File: config.mk
export PLATFORM = asap7
export DESIGN_NAME = player_seq_p
export DESIGN_NICKNAME = d
export VERILOG_FILES = /design/src/rtl/player_seq_p.sv
export SDC_FILE = /design/constraint.sdc
export NUM_CORES = 1
export LEC_CHECK = 0
export BUFFER_PORTS_ARGS = -buffer_cell BUFx2_ASAP7_75t_R
export CORE_AREA = 2 2 10.1 10.3
export CORNER = TC
export DETAILED_ROUTE_END_ITERATION = 8
export DIE_AREA = 0 0 12.1 12.3
export PLACE_DENSITY = 0.55
export SYNTH_ARGS = -nofsm -noshare
export SYNTH_HDL_FRONTEND = slang
export SYNTH_SLANG_ARGS = --single-unit
File: constraint.sdc
# times in ps, capacitances in fF
create_clock -name clk_act -period 870 [get_ports clk_act]
set_input_delay 87 -clock clk_act [delete_from_list [all_inputs] [get_ports clk_act]]
set_output_delay 87 -clock clk_act [all_outputs]
set_load 0.5 [all_outputs]
File: src/rtl/player_seq_p.sv
// Player action sequencer: attack, defend and stagger phases
// with a stamina budget, hit resolution and strike/block pulses.
module player_seq_p #(
  parameter int STEPS     = 5,
  parameter int APT_CYC   = 10,
  parameter int ART_CYC   = 2,
  parameter int DHT_CYC   = 20,
  parameter int DRT_CYC   = 1,
  parameter int STG_CYC   = 4,
  parameter int STAM_MAX  = 7,
  parameter int ATK_COST  = 3,
  parameter int REGEN_CYC = 8
) (
  input  logic                             clk_act,
  input  logic                             rst,
  input  logic [1:0]                       act,
  input  logic                             hit,
  output logic [1:0]                       state,
  output logic [2:0]                       phase,
  output logic [$clog2(STEPS+1)-1:0]       led_ctrl,
  output logic                             strike,
  output logic                             blocked,
  output logic [$clog2(STAM_MAX+1)-1:0]    stamina
);

  function automatic int mx(input int a, input int b);
    return (a > b) ? a : b;
  endfunction

  localparam int MAXC = mx(mx(mx(APT_CYC, ART_CYC),
                              mx(DHT_CYC, DRT_CYC)),
                           STG_CYC);
  localparam int PW = (MAXC > 1) ? $clog2(MAXC) : 1;
  localparam int LW = $clog2(STEPS+1);
  localparam int SW = $clog2(STAM_MAX+1);
  localparam int RW = (REGEN_CYC > 1) ? $clog2(REGEN_CYC) : 1;

  typedef enum logic [2:0] {
    IDLE    = 3'd0,
    APREP   = 3'd1,
    ARECOV  = 3'd2,
    DHOLD   = 3'd3,
    DRECOV  = 3'd4,
    STAGGER = 3'd5
  } phase_t;

  phase_t        ph, ph_n;
  logic [PW-1:0] pre, pre_n, lim;
  logic [LW-1:0] step, step_n;
  logic [SW-1:0] stam, stam_n;
  logic [RW-1:0] rc, rc_n;
  logic          strike_n, blocked_n;
  logic          tick, done;

  // Last prescaler value of the current phase.
  always_comb begin
    lim = '0;
    unique case (ph)
      APREP:   lim = PW'(APT_CYC - 1);
      ARECOV:  lim = PW'(ART_CYC - 1);
      DHOLD:   lim = PW'(DHT_CYC - 1);
      DRECOV:  lim = PW'(DRT_CYC - 1);
      STAGGER: lim = PW'(STG_CYC - 1);
      default: lim = '0;
    endcase
  end

  assign tick = (pre == lim);
  assign done = tick && (step == LW'(STEPS - 1));

  // Phase transitions, pulses and stamina bookkeeping.
  always_comb begin
    ph_n      = ph;
    strike_n  = 1'b0;
    blocked_n = 1'b0;
    stam_n    = stam;
    rc_n      = '0;
    unique case (ph)
      IDLE: begin
        if (hit) begin
          ph_n = STAGGER;
        end else if (act[0]) begin
          ph_n = DHOLD;
        end else if (act == 2'b10 &&
                     stam >= SW'(ATK_COST)) begin
          ph_n   = APREP;
          stam_n = stam - SW'(ATK_COST);
        end
      end
      APREP: begin
        if (hit) begin
          ph_n = STAGGER;
        end else if (done) begin
          ph_n     = ARECOV;
          strike_n = 1'b1;
        end
      end
      ARECOV, DRECOV: begin
        if (hit)       ph_n = STAGGER;
        else if (done) ph_n = IDLE;
      end
      DHOLD: begin
        blocked_n = hit;
        if (!act[0] || done) ph_n = DRECOV;
      end
      STAGGER: begin
        if (done) ph_n = IDLE;
      end
      default: ph_n = IDLE;
    endcase
    if (ph == IDLE && ph_n == IDLE &&
        stam != SW'(STAM_MAX)) begin
      if (rc == RW'(REGEN_CYC - 1)) begin
        stam_n = stam + SW'(1);
      end else begin
        rc_n = rc + RW'(1);
      end
    end
  end

  // Step timer; any phase change restarts it.
  always_comb begin
    pre_n  = pre;
    step_n = step;
    if (ph_n != ph || ph == IDLE) begin
      pre_n  = '0;
      step_n = '0;
    end else if (tick) begin
      pre_n  = '0;
      step_n = step + LW'(1);
    end else begin
      pre_n  = pre + PW'(1);
    end
  end

  // State register with synchronous active-low reset.
  always_ff @(posedge clk_act) begin
    if (!rst) begin
      ph      <= IDLE;
      pre     <= '0;
      step    <= '0;
      stam    <= SW'(STAM_MAX);
      rc      <= '0;
      strike  <= 1'b0;
      blocked <= 1'b0;
    end else begin
      ph      <= ph_n;
      pre     <= pre_n;
      step    <= step_n;
      stam    <= stam_n;
      rc      <= rc_n;
      strike  <= strike_n;
      blocked <= blocked_n;
    end
  end

  // Legacy two-bit state view of the phase.
  always_comb begin
    state = 2'b00;
    unique case (1'b1)
      (ph == APREP):  state = 2'b10;
      (ph == ARECOV): state = 2'b11;
      (ph == DHOLD):  state = 2'b01;
      default:        state = 2'b00;
    endcase
  end

  assign phase    = ph;
  assign led_ctrl = step;
  assign stamina  = stam;

endmodule
---- Word level (Yosys, flattened, before mapping) ----
Index checks and enable logic that the tools add are counted.
W data, S select, Z words.
storage, ports and cells
  flip-flop bits (word level) ............. 19
  bits in latches ......................... 0
  bits in writable memories ............... 0
  ROM bits ................................ 0
  bits of input ports ..................... 5
  output and inout port bits .............. 13
  word-level logic and storage cells ...... 60
  memories kept ........................... 0
operators by class
  $add $sub $neg .......................... 5
  multipliers ............................. 0
  divide/modulo/power cells ............... 0
  $lt $le $gt $ge ......................... 1
  equal/unequal tests ..................... 11
  shift-type cells ........................ 0
  multiplexer cells ....................... 18
  bitwise logic cells ..................... 3
  reductions and logical operators ........ 15
operators with widths
  cell                   count
  $mux W3                14
  $pmux W5 S4            1
  $pmux W3 S5            1
  $eq A3 B3 Y1 const B   4
  $add A3 B1 Y3 const B  3
  $reduce_or A3 Y1       3
  $eq A3 B2 Y1 const B   2
  $logic_not A3 Y1       2
  $pmux W2 S3            1
  $add A5 B1 Y5 const B  1
  $eq A5 B5 Y1           1
  $logic_and A1 B1 Y1    4
  $reduce_or A2 Y1       2
  $eq A3 B1 Y1 const B   1
  $ge A3 B2 Y1 const B   1
  $ne A3 B3 Y1           1
  $ne A3 B3 Y1 const B   1
  $not A1 Y1             3
  $sub A3 B2 Y3 const B  1
  $eq A2 B2 Y1 const B   1
  $logic_or A1 B1 Y1     2
  $reduce_and A2 Y1      1
  $logic_not A1 Y1       1
  $mux W1                1

---- Depth between registers and ports, before layout ----
Gate-level depths: netlist of run 1.
  depth in word-level cells ............... 12
  mapped depth ............................ 11
  mapped depth without buffers ............ 8

---- Worst setup path before layout of run 1 ----
OpenSTA, ideal clock, no wires.
  path kind ............................... register to register
  start ................................... register ph[1] (netlist: phase[1])
  end ..................................... register step[2] (netlist: led_ctrl[2])
  setup time .............................. 20.3 ps
  arrival ................................. 329.5 ps
  data required time ...................... 849.7 ps
  path slack .............................. 520.2 ps
  stages on the path, launching flop included .. 11
  path buffers ............................ 3
  clock period less this slack ............ 349.8 ps
  cell sequence ........................... DFFHQNx1 -> INVx1 -> BUFx6f -> OR3x1 -> AND3x1 -> OR4x1 -> BUFx6f -> BUFx2 -> OR3x1 -> XNOR2x2 -> AND3x1
on the way
  word-level cells in the longest chain between the ends .. 10
  elaborated cells between the ends (all ways) .. 23
  classes of those cells .................. eq/ne (7); mux (10); reduce/logical (6)
RTL lines
  what                                  line         source
  from (decl)                           47           phase_t ph, ph_n;
  from (signal assigned)                147          ph <= ph_n;
  $eq A3 B3 Y1 (tied with other cells)  58, 78
  $pmux W5 S4                           58           unique case (ph)
  $eq A5 B5 Y1                          68           assign tick = (pre == lim);
  $logic_and A1 B1 Y1                   69           assign done = tick && (step == LW'(STEPS - 1));
  $mux W3 (tied with other cells)       100, 107
  $mux W3 (on tied branches)            99, 104, 91
  $pmux W3 S5                           78           unique case (ph)
  $ne A3 B3 Y1                          125          if (ph_n != ph || ph == IDLE) begin
  $logic_or A1 B1 Y1                    125
  $reduce_or A2 Y1 (no source line)     -
  to (signal assigned)                  149          step <= step_n;
  to (decl)                             49           logic [LW-1:0] step, step_n;
Parallel ways exist; a longest one is shown, timed or not.
A chain may end at the register's enable or synchronous reset.

---- Worst setup path after layout of run 1 ----
  start ................................... register ph[0] (netlist: phase[0])
  end ..................................... register pre[3]
on the way
  word-level cells in the longest chain between the ends .. 10
  elaborated cells between the ends (all ways) .. 23
  classes of those cells .................. eq/ne (7); mux (10); reduce/logical (6)
RTL lines
  what                                  line         source
  $eq A3 B3 Y1 (tied with other cells)  58, 78
  $pmux W5 S4                           58
  $eq A5 B5 Y1                          68
  $logic_and A1 B1 Y1                   69
  $mux W3 (tied with other cells)       100, 107
  $mux W3 (on tied branches)            99, 104, 91
  $pmux W3 S5                           78
  $ne A3 B3 Y1                          125
  $logic_or A1 B1 Y1                    125
  $reduce_or A3 Y1 (no source line) *   -
  to (signal assigned)                  148          pre <= pre_n;
  to (decl)                             48           logic [PW-1:0] pre, pre_n, lim;
Every way passes the cells marked *; elsewhere a longest branch is shown, timed or not.

==> results of run 1 <==
-- per-layer routing --
layer / share of wire, % / global-route usage, %
M6: 0 / 0
M2: 43 / 6.949
M5: 4.9 / 1.268
M4: 5.7 / 0.9783
M7: 0 / 0
M3: 46 / 5.604
-- power by group --
group | leakage (uW) | internal (uW) | total (uW) | switching [uW]
sequential | 0.00417 | 27.7 | 31.2 | 3.54
clock | 0.000273 | 4.70 | 12.6 | 7.95
combinational | 0.0136 | 13.2 | 25.6 | 12.5
total | 0.0181 | 45.5 | 69.5 | 23.9
-- registers in the layout (all words and copies together) (netlist names) --
register / count
pre: 5
rc: 3
phase: 3
led_ctrl: 3
blocked: 1
strike: 1
stamina: 3
-- layout by cell type, fill, tap and decap left out --
cell type / instances
NAND3x1: 2
INVx4: 1
DFFHQNx1: 19
OA211x2: 6
XNOR2x2: 4
OR4x1: 5
AND2x2: 10
AO21x1: 10
XOR2x2: 4
OR3x1: 11
BUFx2: 21
NAND2x1: 6
OA22x2: 1
INVx1: 21
AND4x1: 5
XNOR2x1: 2
OAI21x1: 6
AND3x1: 16
OR5x1: 1
OR2x2: 3
XOR2x1: 1
AND5x1: 3
AO221x2: 1
OA21x2: 8
NOR2x1: 3
-- through the flow --
stage | power [uW] | cell area (um^2) | hold WS, ps | utilization [%] | std cells
global route | 72.12 | 21.13 | 56.99 | 32.42 | 230
CTS | 69.98 | 21.13 | 56.99 | 32.42 | 230
detailed placement | 58.03 | 20.83 | 65.71 | 31.97 | 226
finish | 69.51 | 21.13 | 58.49 | 32.42 | 230
global placement | 57.99 | 20.83 | 65.15 | 31.97 | 226
floorplan | 58.07 | 19.09 | 62.30 | - | 161
-- final timing paths --
kind	start	endpoint	depth (start not counted)
worst min-delay path	rst	stamina[1]	2
worst min register to register	stamina[2]	stamina[2]	1
worst max-delay path	phase[0]	pre[3]	8
worst max register to register	phase[0]	pre[3]	8
-- cell families after synthesis --
| logic type | share of synthesized area [%] |
|---|---|
| XOR/XNOR | 9.473 |
| flip-flops | 29.03 |
| AO/OA/AOI/OAI | 17.80 |
| buffers and inverters | 11.76 |
| AND/OR/NAND/NOR | 31.93 |
-- final cells by class --
| type | count | area share [%] |
|---|---|---|
| Clock buffer | 4 | 1.380 |
| Sequential cell | 19 | 26.23 |
| Timing Repair Buffer | 17 | 5.866 |
| Multi-Input combinational cell | 108 | 53.49 |
| Tap cell | 60 | 8.282 |
| Inverter | 22 | 4.762 |
==> results.md, run 1 <==
* CP delay by family, top: compound AO/OA/AOI/OAI gates
* DIE HEIGHT at 12.30 um
* Die Width at 12.10 um
* Hold Buf Count CTS at 0
* WP data required at 916 ps
* Share of cells above drive strength 1 at 34.71%
* Die area at 148.8 um^2
* CP max stage delay at 102 ps
* Routed wire length per instance at 1.604 um
* DP HPWL at 279.1 um
* Critical path class: reg2reg
* Grt ovf at 0
* Num CTS Buffers at 3
* Port bufs at 17
* Clk buf depth at 2
* Actual slew at the worst max-slew pin at 140.5 ps
* Vias in the first global route at 1283
* Avg Cell Area, Syn at 0.1185 um^2
* Syn Nets at 166
* Dominant cell type by area after synthesis: DFFHQNx1
* Top post-synthesis cells by area: DFFHQNx1 (29%), AND3x1 (7.3%), OR3x1 (5.0%)
* CTS H-tree lvls at 1
* Worst-Skew Late Latency at 46 ps
* RSZ-0062 raised after global routing: no
* Fill cells at 334
* Routed M2 length at 157 um
* Final Hold Fails at 0
* Reg2reg setup slack at 388 ps
* Count leader, synth: INVx1
* Worst Clk Skew at 3.907 ps
* CP endpoint kind: register
* Crit Path Max Fanout at 17
* Setup TNS at 0 ps
* Hold Crit Class: in2reg
* Core outline area at 65.17 um^2
* Net count, final at 176
* Top cell type's share of synthesized area at 29.03%
* Fin crit share at 55.44%
* Post-synthesis sequential area ratio at 29.03%
* Syn. warnings at 1
* Yosys cell types at 26
* CTS tree: built
* Synth Instances at 161
* Post-Syn Area at 19.09 um^2
* Via-to-Cell Ratio at 5.939
* DRC at 0
* Clk sinks at 19
* P_leak at 0.01808 uW
* Worst setup slack after layout at 387.7 ps
* DR pass1 iterations at 2
* Row Count at 30
* Max Cap Viol at 0
* Total number of vias at 1366
* Routed Antenna Nets at 0
* Post-synth ARST share at 0%
* Dpl ws at 391.9 ps
* Pins over their slew limit at 0
* Startpoint types: register
* Total track usage at 3.038%
* Register Area at 5.540 um^2
* Post-CTS sizing at 0
* CP cell instances: INVx1 -> OA211x2 -> OA21x2 -> OR4x1 -> OA211x2 -> AO21x1 -> AO221x2 -> AND5x1
* M4 wire length at 21 um
* CP dominant cell by count: OA211x2
* Root buffer cell: BUFx2
* Antenna diodes at 0
* Flops & latches, synth at 19
* Multi-input combinational cell area at 11.30 um^2
* Final WL at 369 um
* GP Congestion at 0.4983
* Crit path DAT at 528 ps
* Fmax at 2.073 GHz
* Routed wl M3 at 171 um
* Clk slew on worst S/H paths at 33 ps
* Post-CTS setup buffers at 0
* First-pass GRT wire length at 609 um
* Initial detailed-routing violation count at 24
* Max IR drop VDD at 0.5941 mV
* Largest net degree at the start of global routing at 18
* Relative max-transition margin at 56.10%
* Min cycle time layout at 482.4 ps
* Commonest cells post-synth: INVx1 (21), DFFHQNx1 (19), AND3x1 (16), OR3x1 (11)
* Initial Util at 29.28%
* Pwr per Cell Area at 3290 nW/um^2
* P&R area growth vs syn at 10.70%
* WP buf/inv at 1
* Status: finished clean
* # setup viols final at 0
* Top FF cell, synth: DFFHQNx1
* Crit-path slowest cell: DFFHQNx1
* IO Pins at 18
(Power assumes the default switching activity.)
==> inputs of run 2 (changes only) <==
==> config.mk (replaced) <==
export PLATFORM = asap7
export DESIGN_NAME = player_seq_p
export DESIGN_NICKNAME = d
export VERILOG_FILES = /design/src/rtl/player_seq_p.sv
export SDC_FILE = /design/constraint.sdc
export NUM_CORES = 1
export LEC_CHECK = 0
export ABC_AREA = 1
export BUFFER_PORTS_ARGS = -buffer_cell BUFx2_ASAP7_75t_R
export CORE_AREA = 2 2 10.9 11.1
export CORNER = TC
export DETAILED_ROUTE_END_ITERATION = 8
export DIE_AREA = 0 0 12.9 13.1
export PLACE_DENSITY = 0.54
export SYNTH_ARGS = -nofsm -noshare
export SYNTH_HDL_FRONTEND = slang
export SYNTH_SLANG_ARGS = --single-unit
==> constraint.sdc (replaced) <==
# times in ps, capacitances in fF
create_clock -name clk_act -period 480 [get_ports clk_act]
set_input_delay 48 -clock clk_act [delete_from_list [all_inputs] [get_ports clk_act]]
set_output_delay 48 -clock clk_act [all_outputs]
set_load 0.5 [all_outputs]
==> run 2 against run 1 <==
Against the previous run: sequential power up 120%; maximum frequency increased by 19%; clock power grew 89%; critical path depth rose by 4.
==> results.md, run 2 <==
* CTS tree: built
* Via-to-Cell Ratio at 5.346 (-10%)
* Crit-path slowest cell: DFFHQNx1
* CP cell instances: INVx6 -> NAND2x2 -> OAI21x1 -> NAND3x1 -> NOR3x1 -> AOI21x1 -> NOR2x1 -> OAI21x1 -> NAND2x1 -> NOR2x2 -> NAND3x2 -> NOR2x2
* Fill cells at 386 (+16%)
* Initial Util at 29.06% (-0.23 points)
* Clock Power Share at 8.8% (-9.4 points)
* Die area at 169.0 um^2 (+14%)
* Num CTS Buffers at 3 (unchanged)
* Syn Nets at 187 (+13%)
* Pwr per Cell Area at 10600 nW/um^2 (+220%)
* Post-synth ARST share at 0% (unchanged)
* P&R area growth vs syn at 12.28%
* Net count, final at 206 (+17%)
* Relative max-transition margin at 59.50% (+3.4 points)
* Total number of vias at 1422 (+4.1%)
* Final Non-Filler Cells at 266 (+16%)
* Dominant cell type by area after synthesis: DFFHQNx1
* Routed wl M3 at 199 um (+16%)
* M4 wire length at 28 um (+33%)
* Grt ovf at 0 (unchanged)
* Hold Crit Class: in2reg
* Setup TNS at 0 ps (unchanged)
* Sequential power share at 25.2% (-20 points)
* Largest net degree at the start of global routing at 11 (-7)
* Post-synthesis sequential area ratio at 24.31% (-4.7 points)
* RSZ-0062 raised after global routing: no
* # setup viols final at 0 (unchanged)
* Vias in the first global route at 1372 (+6.9%)
* Clk buf depth at 2 (unchanged)
* Post-CTS sizing at 0 (unchanged)
* Startpoint types: register
* Row Count at 33 (+10%)
* CP endpoint kind: register
* Psw at 139.6 uW (+480%)
* First-pass GRT wire length at 647 um (+6.2%)
* Post-CTS setup buffers at 0 (unchanged)
* Max IR drop VDD at 1.806 mV (+200%)
* Top cell type's share of synthesized area at 24.31% (-4.7 points)
* Worst Clk Skew at 3.973 ps (+0.06633 ps)
* Fin crit share at 84.71% (+29 points)
* Hold Buf Count CTS at 0 (unchanged)
* CTS H-tree lvls at 1 (unchanged)
* Antenna diodes at 0 (unchanged)
* Most frequent cells in the layout: INVx1 (28), BUFx2 (21), DFFHQNx1 (19), NOR2x1 (14)
* Core outline area at 78.43 um^2 (+20%)
* Critical path class: reg2reg
* Port bufs at 17 (unchanged)
* IO Pins at 18 (unchanged)
* Max reg flops at 5 (unchanged)
* DIE HEIGHT at 13.10 um (+6.5%)
* Status: finished clean
* CP max stage delay at 112 ps (+10 ps)
* Count leader, synth: INVx1
* DR pass1 iterations at 2 (unchanged)
* Routed M2 length at 152 um (-3.2%)
* Max Cap Viol at 0 (unchanged)
* WP data required at 516 ps (-400 ps)
* Share of cells above drive strength 1 at 36.50% (+1.8 points)
* Yosys cell types at 28 (+7.7%)
* Placed Cells at 262 (+16%)
* Final Core Density at 32.63% (+0.21 points)
* Avg Cell Area, Syn at 0.1252 um^2 (+5.6%)
* Synth Instances at 182 (+13%)
* P_leak at 0.02117 uW (+17%)
* Actual slew at the worst max-slew pin at 129.6 ps (-10.86 ps)
* Flops & latches, synth at 19 (unchanged)
* Total track usage at 3.017% (-0.022 points)
* Final Hold Fails at 0 (unchanged)
* Final WL at 395 um (+7.0%)
* Most common library cell in the layout ignoring fill and taps: INVx1
* Top FF cell, synth: DFFHQNx1
* Crit Path Max Fanout at 9 (-8)
* Syn. warnings at 1 (unchanged)
* Post-Syn Area at 22.79 um^2 (+19%)
* Comb pwr share at 66.1% (+29 points)
* Top sig layer: M5
* Most flops, register: pre
* Pins over their slew limit at 0 (unchanged)
* Crit path DAT at 442 ps (-86 ps)
* Min cycle time layout at 406.6 ps (-75.76 ps)
* DP HPWL at 334.2 um (+20%)
* Worst-Skew Late Latency at 48 ps (+2 ps)
* Fmax at 2.460 GHz (+19%)
* Clk sinks at 19 (unchanged)
* Root buffer cell: BUFx2
* DRC at 0 (unchanged)
* Initial detailed-routing violation count at 20 (-17%)
* GP Congestion at 0.5716 (+15%)
* P_int at 131.7 uW (+190%)
* Routed Antenna Nets at 0 (unchanged)
* Top post-synthesis cells by area: DFFHQNx1 (24%), XOR2x2 (7.0%), AOI21x1 (6.7%)
* Switching share of power at 51.45% (+17 points)
* Routed wire length per instance at 1.485 um (-7.4%)
* Die Width at 12.90 um (+6.6%)
* Commonest cells post-synth: INVx1 (28), DFFHQNx1 (19), NOR2x1 (14), AOI21x1 (13), NAND2x1 (13)
* Clk slew on worst S/H paths at 34 ps (about the same)
-- run 2: path summary, 6_finish.rpt --
check | slack, ps | endpoint | from | cells after the start
max | 73 | pre[2] | phase[0] | 12
min | 24 | stamina[1] | rst | 2
max reg2reg | 73 | pre[2] | phase[0] | 12
min reg2reg | 55 | rc[2] | rc[2] | 1
-- run 2: area by class of cell --
class	count	area [um^2]	area share, %
Tap cell	66	1.925	7.521
Multi-Input combinational cell	124	14.70	57.44
Inverter	34	1.720	6.724
Timing Repair Buffer	19	1.414	5.527
Clock buffer	4	0.2916	1.140
Sequential cell	19	5.540	21.65
-- run 2: kinds of logic (layout without fill, tap and decap cells) --
family | Yosys count | count (layout) | share of synthesized area (%)
simple gates | 78 | 78 | 39.35
flops | 19 | 19 | 24.31
compound gates | 34 | 34 | 16.70
buf+inv | 39 | 57 | 11.20
xor+xnor | 12 | 12 | 8.445
-- run 2: power by group through the flow --
stage,sequential (uW),combinational (uW),clock (uW)
floorplan,65.2,173,0
global placement,70.5,182,0
detailed placement,70.7,181,0
CTS,68.4,181,24.8
global route,68.9,189,26.3
finish,68.3,179,23.8
-- run 2: through the flow --
stage | total power [uW] | hold slack, ps | setup slack [ps] | area, um^2
after floorplan | 237.9 | 53.89 | 125.5 | 22.79
after global placement | 252.1 | 55.17 | 76.88 | 25.30
after detailed placement | 251.6 | 55.43 | 73.41 | 25.30
after CTS | 274.5 | 23.11 | 71.36 | 25.59
after global routing | 284.0 | 22.46 | 53.36 | 25.59
final | 271.3 | 23.79 | 73.41 | 25.59
-- run 2: routing by layer --
| layer | global-route usage [%] | vias up |
|---|---|---|
| M4 | 0.7308 | 15 |
| M3 | 6.208 | 57 |
| M7 | 0 | - |
| M1 | - | 605 |
| M2 | 6.481 | 745 |
| M5 | 1.227 | 0 |
| M6 | 0 | 0 |
-- run 2: critical path: cells and delay by family, from the launching register on --
kind	cells	cell delay (ps)
and+or+nand+nor	8	190
DFF	1	112
AOI/OAI and AO/OA	3	65
buffers and inverters	1	23
==> inputs of run 3 (changes only) <==
==> constraint.sdc (replaced) <==
# times in ps, capacitances in fF
create_clock -name clk_act -period 420 [get_ports clk_act]
set_input_delay 42 -clock clk_act [delete_from_list [all_inputs] [get_ports clk_act]]
set_output_delay 42 -clock clk_act [all_outputs]
set_load 0.5 [all_outputs]
==> run 3 against run 2 <==
Against the previous run: critical path depth is the same; sequential power is 5.7% higher; routed wire length down 1.5%; largest power group unchanged; highest routed layer unchanged.
==> results.md, run 3 (synthesis results as in run 2) <==
* Status: finished clean
* Hold Buf Count CTS at 0 (unchanged)
* Num CTS Buffers at 3 (unchanged)
* Most frequent cells in the layout: INVx1 (28), BUFx2 (20), DFFHQNx1 (19), NOR2x1 (14)
* Most flops, register: pre
* Total number of vias at 1408 (-0.98%)
* Worst-Skew Late Latency at 49 ps (about the same)
* P&R area growth vs syn at 13.50%
* Largest net degree at the start of global routing at 12 (+1)
* DRC at 0 (unchanged)
* Dpl ws at 34.09 ps (-39.32 ps)
* DP HPWL at 327.9 um (-1.9%)
* Initial Util at 29.06% (unchanged)
* Initial detailed-routing violation count at 21 (+5.0%)
* Die Width at 12.90 um (unchanged)
* GP Congestion at 0.5413 (-5.3%)
* Actual slew at the worst max-slew pin at 64.73 ps (-64.88 ps)
* Final WL at 389 um (-1.5%)
* Total track usage at 2.958% (-0.059 points)
* Clk sinks at 19 (unchanged)
* Core outline area at 78.43 um^2 (unchanged)
* Antenna diodes at 0 (unchanged)
* DIE HEIGHT at 13.10 um (unchanged)
* # setup viols final at 0 (unchanged)
* Fmax at 2.592 GHz (+5.4%)
* Net count, final at 207 (+0.49%)
* Vias in the first global route at 1377 (+0.36%)
* Crit Path Max Fanout at 8 (-1)
* Placed Cells at 263 (+0.38%)
* Startpoint types: register
* Row Count at 33 (unchanged)
* CTS tree: built
* Worst Clk Skew at 6.143 ps (+2.170 ps)
* Most common library cell in the layout ignoring fill and taps: INVx1
* Max reg flops at 5 (unchanged)
* Pwr per Cell Area at 12370 nW/um^2 (+17%)
* Setup TNS at 0 ps (unchanged)
* Critical path class: reg2reg
* DR pass1 iterations at 4 (+2)
* Max IR drop VDD at 2.287 mV (+27%)
* Port bufs at 17 (unchanged)
* RSZ-0062 raised after global routing: no
* Share of cells above drive strength 1 at 36.82% (+0.32 points)
* Via-to-Cell Ratio at 5.273 (-1.4%)
* CP endpoint kind: register
* Max Cap Viol at 0 (unchanged)
* WP data required at 459 ps (-57 ps)
* First-pass GRT wire length at 650 um (+0.46%)
* Relative max-transition margin at 79.77% (+20 points)
* Fin crit share at 91.87% (+7.2 points)
* Die area at 169.0 um^2 (unchanged)
* Post-CTS sizing at 0 (unchanged)
* Clk slew on worst S/H paths at 40 ps (+6 ps)
* Worst hold margin at 17.41 ps (-6.378 ps)
* Final Non-Filler Cells at 267 (+0.38%)
* Pins over their slew limit at 0 (unchanged)
* Hold Crit Class: in2reg
* Routed Antenna Nets at 0 (unchanged)
* Min cycle time layout at 385.8 ps (-20.74 ps)
* Worst setup slack after layout at 34.16 ps (-39.26 ps)
* Crit path DAT at 424 ps (-18 ps)
* Clk buf depth at 2 (unchanged)
* Root buffer cell: BUFx2
* IO Pins at 18 (unchanged)
* Grt ovf at 0 (unchanged)
* P_leak at 0.02171 uW (+2.6%)
* Final Hold Fails at 0 (unchanged)
* Routed wire length per instance at 1.457 um (-1.9%)
* CTS H-tree lvls at 1 (unchanged)
* Post-CTS setup buffers at 0 (unchanged)
==> run 3: layout make-up <==
cell class | instances | area [um^2]
Multi-Input combinational cell | 124 | 14.70
Timing Repair Buffer | 20 | 1.560
Fill cell | 415 | 52.56
Inverter | 34 | 1.720
Sequential cell | 19 | 5.540
Tap cell | 66 | 1.925
Clock buffer | 4 | 0.4228
==> run 3: worst paths after layout <==
path	to	start	slack (ps)	depth (start not counted)
worst max-delay path	pre[0]	phase[2]	34	12
worst min-delay path	stamina[1]	rst	17	2
worst max register to register	pre[0]	phase[2]	34	12
worst min register to register	rc[2]	rc[2]	54	1
==> run 3: report_power, final <==
group / total, uW / internal (uW) / switching, uW
sequential: 72.2 / 64.8 / 7.31
combinational: 212 / 77.4 / 135
clock: 35.9 / 17.4 / 18.5
total: 320 / 160 / 160
==> run 3: routing by layer <==
layer / share of wire [%] / vias to the layer above / wire length [um] / GRT usage (%)
M1: - / 607 / - / -
M2: 43 / 757 / 167 / 6.619
M3: 49 / 32 / 192 / 6.043
M4: 3.6 / 12 / 14 / 0.6365
M5: 3.9 / 0 / 15 / 1.031
M6: 0 / 0 / 0 / 0
M7: 0 / - / 0 / 0
==> run 3: critical path: stages (launching register included) <==
cell and delay, ps:
DFFHQNx1 81, BUFx3 42, NAND2x1 20, AOI21x1 14, OAI21x1 26, NOR3x1 36, AOI21x1 31, NOR2x1 27
OAI21x1 19, NAND2x1 15, NOR2x2 20, NAND3x2 27, NOR2x2 14
==> run 3: per-stage QoR <==
stage                     total power [uW]  utilization (%)  cell area (um^2)
after floorplan                      271.9                -             22.79
after global placement               289.2            32.44             25.44
after detailed placement             289.4            32.44             25.44
after CTS                            323.4            32.98             25.86
after global routing                 335.4            32.98             25.86
final                                320.0            32.98             25.86
